===== src/rtl/wb_arb_pkg.sv =====
// Shared types and default widths for the write-back port arbiter.
// Used by wb_skid_fifo and wb_port_arbiter.
package wb_arb_pkg;

   localparam int WB_DATA_W     = 32;
   localparam int WB_TAG_W      = 6;
   localparam int WB_FIFO_DEPTH = 2;

   typedef enum logic {
      WB_SRC_ALU  = 1'b0,
      WB_SRC_LOAD = 1'b1
   } wb_src_e;

   typedef struct packed {
      logic [WB_TAG_W-1:0]  tag;
      logic [WB_DATA_W-1:0] data;
   } wb_entry_t;

   function automatic wb_src_e other_src(input wb_src_e s);
      return (s == WB_SRC_ALU) ? WB_SRC_LOAD : WB_SRC_ALU;
   endfunction

endpackage


===== src/rtl/wb_skid_fifo.sv =====
// Small per-requester FIFO feeding the write-back arbiter.
// DEPTH must be a power of two so the pointers wrap naturally.
module wb_skid_fifo
   import wb_arb_pkg::*;
#(
   parameter int  DEPTH = WB_FIFO_DEPTH,
   parameter type T     = wb_entry_t,
   localparam int CW    = $clog2(DEPTH + 1),
   localparam int PW    = $clog2(DEPTH)
) (
   input  logic          clk,
   input  logic          rst,
   input  logic          i_flush,
   input  logic          i_push,
   input  logic          i_pop,
   input  T              i_din,
   output T              o_head,
   output logic [CW-1:0] o_count,
   output logic          o_full,
   output logic          o_empty
);

   T              r_mem [DEPTH];
   logic [PW-1:0] r_wr_ptr;
   logic [PW-1:0] r_rd_ptr;
   logic [CW-1:0] r_count;
   logic          w_push;
   logic          w_pop;
   logic          w_clear;

   assign o_full  = (r_count == CW'(DEPTH));
   assign o_empty = (r_count == '0);
   assign w_clear = rst | i_flush;
   // A full FIFO refuses a push even in a cycle it pops.
   assign w_push  = i_push & ~o_full;
   assign w_pop   = i_pop & ~o_empty;
   assign o_head  = r_mem[r_rd_ptr];
   assign o_count = r_count;

   always_ff @(posedge clk) begin
      if (w_clear) begin
         r_wr_ptr <= '0;
         r_rd_ptr <= '0;
         r_count  <= '0;
      end else begin
         if (w_push) begin
            r_wr_ptr <= r_wr_ptr + 1'b1;
         end
         if (w_pop) begin
            r_rd_ptr <= r_rd_ptr + 1'b1;
         end
         case ({w_push, w_pop})
            2'b10:   r_count <= r_count + 1'b1;
            2'b01:   r_count <= r_count - 1'b1;
            default: r_count <= r_count;
         endcase
      end
   end

   always_ff @(posedge clk) begin
      if (w_push && !w_clear) begin
         r_mem[r_wr_ptr] <= i_din;
      end
   end

endmodule


===== src/rtl/wb_port_arbiter.sv =====
// Round-robin arbiter sharing one register-file write port between ALU and load.
// Define WB_ARB_BYPASS_EN to let a request skip an empty FIFO when granted.
module wb_port_arbiter
   import wb_arb_pkg::*;
#(
   parameter int  DATA_WIDTH = WB_DATA_W,
   parameter int  TAG_WIDTH  = WB_TAG_W,
   parameter int  FIFO_DEPTH = WB_FIFO_DEPTH,
   localparam int CW         = $clog2(FIFO_DEPTH + 1)
) (
   input  logic                  clk,
   input  logic                  rst,
   input  logic                  flush,
   input  logic                  alu_valid,
   output logic                  alu_ready,
   input  logic [TAG_WIDTH-1:0]  alu_tag,
   input  logic [DATA_WIDTH-1:0] alu_data,
   input  logic                  ld_valid,
   output logic                  ld_ready,
   input  logic [TAG_WIDTH-1:0]  ld_tag,
   input  logic [DATA_WIDTH-1:0] ld_data,
   output logic                  wb_valid,
   output logic [TAG_WIDTH-1:0]  wb_tag,
   output logic [DATA_WIDTH-1:0] wb_data,
   output logic                  wb_src,
   output logic [CW-1:0]         alu_count,
   output logic [CW-1:0]         ld_count
);

   typedef struct packed {
      logic [TAG_WIDTH-1:0]  tag;
      logic [DATA_WIDTH-1:0] data;
   } entry_t;

   entry_t  w_alu_in;
   entry_t  w_ld_in;
   entry_t  w_alu_head;
   entry_t  w_ld_head;
   entry_t  w_grant_entry;
   logic    w_alu_full;
   logic    w_alu_empty;
   logic    w_ld_full;
   logic    w_ld_empty;
   logic    w_alu_req;
   logic    w_ld_req;
   logic    w_alu_byp;
   logic    w_ld_byp;
   logic    w_alu_cand;
   logic    w_ld_cand;
   logic    w_grant_valid;
   wb_src_e w_grant_src;
   wb_src_e w_rr_nxt;
   logic    w_alu_gnt;
   logic    w_ld_gnt;
   logic    w_alu_push;
   logic    w_ld_push;
   logic    w_alu_pop;
   logic    w_ld_pop;

   wb_src_e                 r_rr;
   logic                    r_wb_valid;
   logic [TAG_WIDTH-1:0]    r_wb_tag;
   logic [DATA_WIDTH-1:0]   r_wb_data;
   wb_src_e                 r_wb_src;

   assign w_alu_in.tag  = alu_tag;
   assign w_alu_in.data = alu_data;
   assign w_ld_in.tag   = ld_tag;
   assign w_ld_in.data  = ld_data;

   // Ready is held low through reset and otherwise tracks occupancy only.
   assign alu_ready = ~rst & ~w_alu_full;
   assign ld_ready  = ~rst & ~w_ld_full;
   assign w_alu_req = alu_valid & alu_ready;
   assign w_ld_req  = ld_valid & ld_ready;

`ifdef WB_ARB_BYPASS_EN
   assign w_alu_byp = w_alu_empty & w_alu_req;
   assign w_ld_byp  = w_ld_empty & w_ld_req;
`else
   assign w_alu_byp = 1'b0;
   assign w_ld_byp  = 1'b0;
`endif

   assign w_alu_cand = ~w_alu_empty | w_alu_byp;
   assign w_ld_cand  = ~w_ld_empty | w_ld_byp;

   always_comb begin
      w_grant_valid = 1'b0;
      w_grant_src   = r_rr;
      w_rr_nxt      = r_rr;
      if (!flush) begin
         case ({w_alu_cand, w_ld_cand})
            2'b11: begin
               w_grant_valid = 1'b1;
               w_grant_src   = r_rr;
               w_rr_nxt      = other_src(r_rr);
            end
            2'b10: begin
               w_grant_valid = 1'b1;
               w_grant_src   = WB_SRC_ALU;
            end
            2'b01: begin
               w_grant_valid = 1'b1;
               w_grant_src   = WB_SRC_LOAD;
            end
            default: begin
               w_grant_valid = 1'b0;
            end
         endcase
      end
   end

   assign w_alu_gnt = w_grant_valid & (w_grant_src == WB_SRC_ALU);
   assign w_ld_gnt  = w_grant_valid & (w_grant_src == WB_SRC_LOAD);

   // A granted bypass request never lands in its FIFO.
   assign w_alu_pop  = w_alu_gnt & ~w_alu_byp;
   assign w_ld_pop   = w_ld_gnt & ~w_ld_byp;
   assign w_alu_push = w_alu_req & ~(w_alu_gnt & w_alu_byp);
   assign w_ld_push  = w_ld_req & ~(w_ld_gnt & w_ld_byp);

   always_comb begin
      w_grant_entry = w_alu_head;
      if (w_grant_src == WB_SRC_ALU) begin
         w_grant_entry = w_alu_byp ? w_alu_in : w_alu_head;
      end else begin
         w_grant_entry = w_ld_byp ? w_ld_in : w_ld_head;
      end
   end

   wb_skid_fifo #(
      .DEPTH (FIFO_DEPTH),
      .T     (entry_t)
   ) u_alu_fifo (
      .clk     (clk),
      .rst     (rst),
      .i_flush (flush),
      .i_push  (w_alu_push),
      .i_pop   (w_alu_pop),
      .i_din   (w_alu_in),
      .o_head  (w_alu_head),
      .o_count (alu_count),
      .o_full  (w_alu_full),
      .o_empty (w_alu_empty)
   );

   wb_skid_fifo #(
      .DEPTH (FIFO_DEPTH),
      .T     (entry_t)
   ) u_ld_fifo (
      .clk     (clk),
      .rst     (rst),
      .i_flush (flush),
      .i_push  (w_ld_push),
      .i_pop   (w_ld_pop),
      .i_din   (w_ld_in),
      .o_head  (w_ld_head),
      .o_count (ld_count),
      .o_full  (w_ld_full),
      .o_empty (w_ld_empty)
   );

   always_ff @(posedge clk) begin
      if (rst) begin
         r_rr       <= WB_SRC_LOAD;
         r_wb_valid <= 1'b0;
         r_wb_tag   <= '0;
         r_wb_data  <= '0;
         r_wb_src   <= WB_SRC_ALU;
      end else begin
         r_rr       <= w_rr_nxt;
         r_wb_valid <= w_grant_valid;
         if (w_grant_valid) begin
            r_wb_tag  <= w_grant_entry.tag;
            r_wb_data <= w_grant_entry.data;
            r_wb_src  <= w_grant_src;
         end
      end
   end

   assign wb_valid = r_wb_valid;
   assign wb_tag   = r_wb_tag;
   assign wb_data  = r_wb_data;
   assign wb_src   = r_wb_src;

endmodule


===== config.mk =====
export PLATFORM = ihp-sg13g2
export DESIGN_NAME = wb_port_arbiter
export DESIGN_NICKNAME = d
export VERILOG_FILES = /design/src/rtl/wb_arb_pkg.sv /design/src/rtl/wb_skid_fifo.sv /design/src/rtl/wb_port_arbiter.sv
export SDC_FILE = /design/constraint.sdc
export NUM_CORES = 1
export LEC_CHECK = 0
export BUFFER_PORTS_ARGS = -buffer_cell sg13g2_buf_4
export CORE_MARGIN = 20
export CORE_UTILIZATION = 50
export CTS_BUF_LIST = sg13g2_buf_4 sg13g2_buf_8 sg13g2_buf_16
export CTS_CLUSTER_SIZE = 4
export DETAILED_ROUTE_END_ITERATION = 10
export GPL_ROUTABILITY_DRIVEN = 0
export HOLD_SLACK_MARGIN = 0.05
export PLACE_DENSITY = 0.82
export REMOVE_ABC_BUFFERS = 1
export SLEW_MARGIN = 20
export SYNTH_ARGS = -nofsm -noshare
export SYNTH_HDL_FRONTEND = slang
export SYNTH_SLANG_ARGS = --single-unit

===== constraint.sdc =====
create_clock -name clk -period 3 [get_ports clk]
set_input_delay 0.6 -clock clk [delete_from_list [all_inputs] [get_ports clk]]
set_output_delay 0.6 -clock clk [all_outputs]
set_load 0.1 [all_outputs]

==> results of run 1 <==
[worst max path at each step]
| stage | start | to | slack [ns] |
|---|---|---|---|
| after floorplan | flush | u_alu_fifo.r_mem[0][0] | -0.63 |
| after global placement | flush | u_alu_fifo.r_mem[0][23] | 0.83 |
| after detailed placement | flush | u_alu_fifo.r_mem[0][13] | 0.74 |
| after CTS | rst | u_alu_fifo.r_mem[0][23] | 1.07 |
| after global routing | rst | u_ld_fifo.r_mem[1][20] | 0.93 |
| final | rst | u_ld_fifo.r_mem[0][15] | 1.09 |
[cell type report]
cell class / instances / area, um^2 / share of cell area
inverters: 8 / 43.5 / 0.00186
flip-flops and latches: 203 / 9940 / 0.424
tie cells: 203 / 1470 / 0.0628
repair buffers: 219 / 2520 / 0.107
clock buffers: 65 / 2750 / 0.117
multi-input cells: 515 / 6720 / 0.286
clock inverters: 1 / 5.44 / 0.000232
[critical path, cell delays in order]
cell and delay (ns):
sg13g2_buf_4 0.07, sg13g2_nor2_1 0.18, sg13g2_buf_1 0.18, sg13g2_nand4_1 0.57
sg13g2_buf_1 0.31, sg13g2_mux2_1 0.18
[Yosys cell counts (all sizes together)]
library cell / number
dfrbpq: 203
mux2: 191
o21ai: 81
buf: 80
nand2: 46
nand2b: 42
nand3: 39
or4: 39
and3: 38
nor2: 13
inv: 8
xnor2: 6
a21oi: 5
nand4: 4
nor2b: 4
a221oi: 2
or2: 2
a21o: 1
nor3: 1
tiehi: 1
xor2: 1
[power groups by stage]
stage / sequential [mW] / combinational [mW] / clock (mW)
after floorplan: 4.57 / 0.507 / 0
after global placement: 4.49 / 0.837 / 0
after detailed placement: 4.51 / 0.855 / 0
after CTS: 4.49 / 0.864 / 3.98
after global routing: 4.52 / 0.935 / 4.09
final: 4.48 / 0.867 / 3.95
[stage by stage]
stage | total power, mW | hold WS (ns) | worst slack [ns]
floorplan | 5.08 | 0.297 | -0.626
global placement | 5.33 | 0.297 | 0.827
detailed placement | 5.36 | 0.308 | 0.738
CTS | 9.33 | 0.314 | 1.07
global route | 9.55 | 0.320 | 0.928
finish | 9.30 | 0.313 | 1.09
[routing by layer]
layer,GRT usage,up-vias
Metal1,-,3639
Metal3,0.141,85
Metal2,0.204,2947
Metal5,0,-
Metal4,0.00159,2
[state kept, by name, summed over array words and instances (netlist names), named ones only]
register / cells
u_alu_fifo.r_mem: 76
wb_src: 1
wb_tag: 6
u_ld_fifo.r_wr_ptr: 1
u_alu_fifo.r_rd_ptr: 1
u_ld_fifo.o_count: 2
r_rr: 1
wb_valid: 1
u_ld_fifo.r_mem: 76
u_alu_fifo.o_count: 2
u_alu_fifo.r_wr_ptr: 1
wb_data: 32
u_ld_fifo.r_rd_ptr: 1
[placed cells by master (no fill, tap or decap), drive strengths merged]
cell type and n:
tiehi 203, a21oi 5, buf 284, xnor2 6
nand2b 42, nand3 39, and3 38, nor2 13
nor2b 4, inv 9, or2 2, xor2 1
a221oi 2, o21ai 81, dfrbpq 203, mux2 191
nand2 46, nor3 1, or4 39, nand4 4
a21o 1
[kinds of logic (layout without fill, tap and decap cells)]
| family | after synthesis | in the layout | synth area share |
|---|---|---|---|
| buffers and inverters | 88 | 293 | 0.0728 |
| AND/OR/NAND/NOR | 228 | 228 | 0.129 |
| other | 1 | 203 | 0.000404 |
| multiplexers | 191 | 191 | 0.193 |
| XOR/XNOR | 7 | 7 | 0.00565 |
| flip-flops | 203 | 203 | 0.553 |
| AO/OA/AOI/OAI | 89 | 89 | 0.0460 |
==> results.sh, run 1 <==
export IMPL_mean_post_synth_cell_area_um2=22.3
export IMPL_synth_ff_latch_count=203
export IMPL_netlist_area_mm2=0.0180
export IMPL_fillers=1511
export IMPL_fmaxAchievable_mhz=525
export IMPL_hp_class="reg2reg"
export IMPL_outcome="finished clean"
export IMPL_yosys_top_cells_area="sg13g2_dfrbpq_1 (55%), sg13g2_mux2_1 (19%), sg13g2_o21ai_1 (4.1%)"
export IMPL_timing_critical_path_to_type="register"
export IMPL_postLayoutCoreUtil=0.670
export IMPL_r2r_end="wb_data[11]"
export IMPL_gr_total_overflow=0
export IMPL_yosysTopAreaCellShare=0.553
export IMPL_drt_pass1_iter_count=4
export IMPL_cap_violations=0
export IMPL_postPlaceCellArea_mm2=0.0207
export IMPL_finalWorstPathRequiredPeriod_ns=1.91
export IMPL_initial_util=0.513
export IMPL_wire_length_of_the_first_global_routing_pass_um=51200
export IMPL_grt_pass1_vias=7246
export IMPL_p_comb_frac=0.093
export IMPL_clock_skews_ns=0.0116
export IMPL_routed_wire_length_per_instance_um=27.6
export IMPL_maxSlewViolCount=0
export IMPL_grt_antenna_before_repair=0
export IMPL_pin_count_of_the_biggest_net_entering_global_routing=9
export IMPL_crit_fanout=8
export IMPL_leakagePower_nw=941
export IMPL_clockPowerShare=0.425
export IMPL_drt_drc_violations_left=0
export IMPL_timing_hold_worst_start="u_alu_fifo.r_mem[1][8]"
export IMPL_part_of_the_power_in_registers=0.482
export IMPL_taps=0
export IMPL_rsz0062_at_grt="no"
export IMPL_finalCritPeriodShare=0.635
export IMPL_drtAntennaViolNets=0
export IMPL_number_of_buffers_created_by_cts=60
export IMPL_power_switching_fraction=0.175
export IMPL_finish_net_count=1291
export IMPL_drt_metal2_wl_um=17700
export IMPL_power_switching_mw=1.63
export IMPL_pwr_density_cell_mw_per_mm2=397
export IMPL_cts_post_setup_buffers_inserted=0
export IMPL_reg2reg_setup_slack_ns=1.23
export IMPL_kind_of_start_point_of_the_critical_path="input pin"
export IMPL_clock_insertion_delay_at_the_later_pin_of_the_skew_report_ns=0.32
export IMPL_clockRootBuffer="sg13g2_buf_8"
export IMPL_crit_reg2reg_launch="u_alu_fifo.o_count[0]"
export IMPL_design_area_mm2=0.0235
export IMPL_worst_ir_drop_vdd_uv=13100
export IMPL_cts_clk_slew_worst_paths_ns=0.02
export IMPL_dpl_hpwl_um=25700
export IMPL_place_port_buffers=126
export IMPL_drv_fanout=0
export IMPL_num_rows=49
export IMPL_drt_total_wl_um=33500
export IMPL_place_detailed_instances=1148
export IMPL_synth_distinct_cells=27
export IMPL_p_int_mw=7.67
export IMPL_max_clock_path_buffers=3
export IMPL_clock_tree_from_tritoncts="built"
export IMPL_critical_path_required_ns=3.19
export IMPL_grt_use_total=0.0850
export IMPL_timing_worst_slew_pin_value_ns=0.664
export IMPL_chipWidth_um=230
export IMPL_drive_above_1_share=0.166
export IMPL_route_detailed_vias_per_inst=5.50
export IMPL_syn2layout_area_growth_pct=30.5
export IMPL_crit_type="in2reg"
export IMPL_ff2ff_path_depth=7
export IMPL_floorplan_core_area_mm2=0.0350
export IMPL_cts_hold_buffers_added=0
export IMPL_vias_after_detailed_routing=6673
export IMPL_layout_cells_non_filler=1214
export IMPL_cp_arrival_ns=2.10
export IMPL_min_to="u_alu_fifo.r_mem[1][8]"
export IMPL_cts_max_level=3
export IMPL_num_antenna_cells=0
export IMPL_report_final_hold_viol_count=0
export IMPL_holdPathStages=1
export IMPL_fp_dieArea_mm2=0.0527
export IMPL_post_synth_top_area_cell="sg13g2_dfrbpq_1"
export IMPL_timing_setup_tns_ns=0
export IMPL_post_cts_resized_instances=0
export IMPL_ys_warn_count=1
export IMPL_dieHeight_um=230
export IMPL_metal4_wirelength_um=450
export IMPL_syn_inst=807
export IMPL_dr_max_layer_used="Metal5"
export IMPL_slew_headroom=0.735
export IMPL_final_setup_viol_count=0
export IMPL_wl_metal3_um=15400
export IMPL_io_pins=127
export IMPL_clkSinkCount=203
export IMPL_yosysSeqAreaShare=0.553
export IMPL_drt_first_iter_violations=276
No activity file was read; power rests on OpenSTA's default activity.
==> inputs of run 2 (changes only) <==
Clock period 3 ns to 1.9 ns, I/O delays scaled along.
==> run 2 against run 1 <==
Routed wire length grew 1.2%; largest cell class unchanged; combinational power rose by 60%; clock skew shrank 0.0055 ns; sequential share of layout area shrank 0.43 points; first-iteration DRC count is 8.3% higher; clock power up 58%; global-route usage grew 0.13 points; final cell count grew 1.4%; non-clock buffer count increased by 17.
==> results.sh, run 2 (same netlist as run 1, synthesis figures left out) <==
export IMPL_report_final_hold_viol_count=0
export IMPL_io_pins=127
export IMPL_vias_after_detailed_routing=6841
export IMPL_clock_insertion_delay_at_the_later_pin_of_the_skew_report_ns=0.32
export IMPL_routed_wire_length_per_instance_um=27.6
export IMPL_chipWidth_um=230
export IMPL_finalWorstPathRequiredPeriod_ns=1.49
export IMPL_grt_antenna_before_repair=0
export IMPL_hp_class="in2reg"
export IMPL_worst_ir_drop_vdd_uv=12400
export IMPL_pin_count_of_the_biggest_net_entering_global_routing=9
export IMPL_place_port_buffers=126
export IMPL_kind_of_start_point_of_the_critical_path="register"
export IMPL_number_of_buffers_created_by_cts=60
export IMPL_finalCritPeriodShare=0.786
export IMPL_cts_clk_slew_worst_paths_ns=0.02
export IMPL_crit_type="reg2reg"
export IMPL_cp_arrival_ns=1.69
export IMPL_fillers=1553
export IMPL_drt_pass1_iter_count=4
export IMPL_fmaxAchievable_mhz=670
export IMPL_drt_total_wl_um=33900
export IMPL_wire_length_of_the_first_global_routing_pass_um=51900
export IMPL_finish_net_count=1308
export IMPL_grt_use_total=0.0863
export IMPL_final_setup_viol_count=0
export IMPL_grt_pass1_vias=7354
export IMPL_slew_headroom=0.863
export IMPL_cts_max_level=3
export IMPL_drt_first_iter_violations=299
export IMPL_leakagePower_nw=921
export IMPL_layout_common_cells="sg13g2_dfrbpq_1 (203), sg13g2_tiehi (203), sg13g2_mux2_1 (191)"
export IMPL_dieHeight_um=230
export IMPL_maxSlewViolCount=0
export IMPL_taps=0
export IMPL_outcome="finished clean"
export IMPL_timing_setup_tns_ns=0
export IMPL_cts_post_setup_buffers_inserted=0
export IMPL_post_cts_resized_instances=0
export IMPL_clock_skews_ns=0.00607
export IMPL_dpl_hpwl_um=26100
export IMPL_pwr_density_cell_mw_per_mm2=621
export IMPL_layout_cells_non_filler=1231
export IMPL_clockRootBuffer="sg13g2_buf_8"
export IMPL_syn2layout_area_growth_pct=31.8
export IMPL_cap_violations=0
export IMPL_initial_util=0.513
export IMPL_multiInputGateArea_mm2=0.00672
export IMPL_rsz0062_at_grt="no"
export IMPL_drive_above_1_share=0.176
export IMPL_drtAntennaViolNets=0
export IMPL_num_antenna_cells=0
export IMPL_area_sequential_mm2=0.00994
export IMPL_gr_total_overflow=0
export IMPL_timing_worst_slew_pin_value_ns=0.343
export IMPL_clkSinkCount=203
export IMPL_design_power_total_mw=14.7
export IMPL_timing_critical_path_to_type="register"
export IMPL_clock_tree_from_tritoncts="built"
export IMPL_num_rows=49
export IMPL_place_detailed_instances=1165
export IMPL_max_clock_path_buffers=3
export IMPL_drv_fanout=0
export IMPL_floorplan_core_area_mm2=0.0350
export IMPL_crit_fanout=8
export IMPL_cts_hold_buffers_added=0
export IMPL_critical_path_required_ns=2.09
export IMPL_drt_drc_violations_left=0
export IMPL_fp_dieArea_mm2=0.0527
export IMPL_route_detailed_vias_per_inst=5.56
-- run 2: metal layers --
layer   vias up  part of all wire  track usage  wire [um]
Metal3      132              0.46        0.142      15500
Metal4        0             0.019            0        658
Metal5        -                 0            0          0
Metal2     3038              0.53        0.210      17800
Metal1     3671                 -            -          -
-- run 2: critical path: stages, from the launching register on --
cell             delay [ns]
sg13g2_dfrbpq_1        0.23
sg13g2_or2_1           0.16
sg13g2_a21oi_1         0.20
sg13g2_buf_2           0.17
sg13g2_buf_1           0.17
sg13g2_buf_1           0.21
sg13g2_or4_1           0.15
sg13g2_nand3_1         0.07
-- run 2: worst paths after layout --
path	slack [ns]	depth (start not counted)	startpoint	endpoint
worst min register to register	0.30	2	wb_src	wb_src
worst max-delay path	0.41	7	u_alu_fifo.o_count[0]	wb_data[30]
worst min-delay path	0.25	2	rst	r_rr
worst max register to register	0.41	7	u_alu_fifo.o_count[0]	wb_data[30]
-- run 2: power breakdown --
| part | total, mW | switching, mW | internal (mW) |
|---|---|---|---|
| Sequential | 7.08 | 0.283 | 6.80 |
| Clock | 6.25 | 1.66 | 4.58 |
| Combinational | 1.39 | 0.647 | 0.741 |
| Total | 14.7 | 2.59 | 12.1 |
-- run 2: final cells by class --
type,instances,area share
Clock buffer,65,0.116
Clock inverter,1,0.000230
Inverter,8,0.00184
Multi-Input combinational cell,515,0.283
Sequential cell,203,0.420
Tie cell,203,0.0622
Timing Repair Buffer,236,0.116
-- run 2: stage by stage --
stage                     utilization  cell area [um^2]  hold WS, ns  worst slack, ns
after floorplan                     -             18200        0.297            -1.57
after global routing            0.676             23700        0.217            0.304
final                           0.676             23700        0.246            0.407
after global placement          0.598             20900        0.294            0.285
after detailed placement        0.598             20900        0.290            0.211
after CTS                       0.676             23700        0.228            0.413
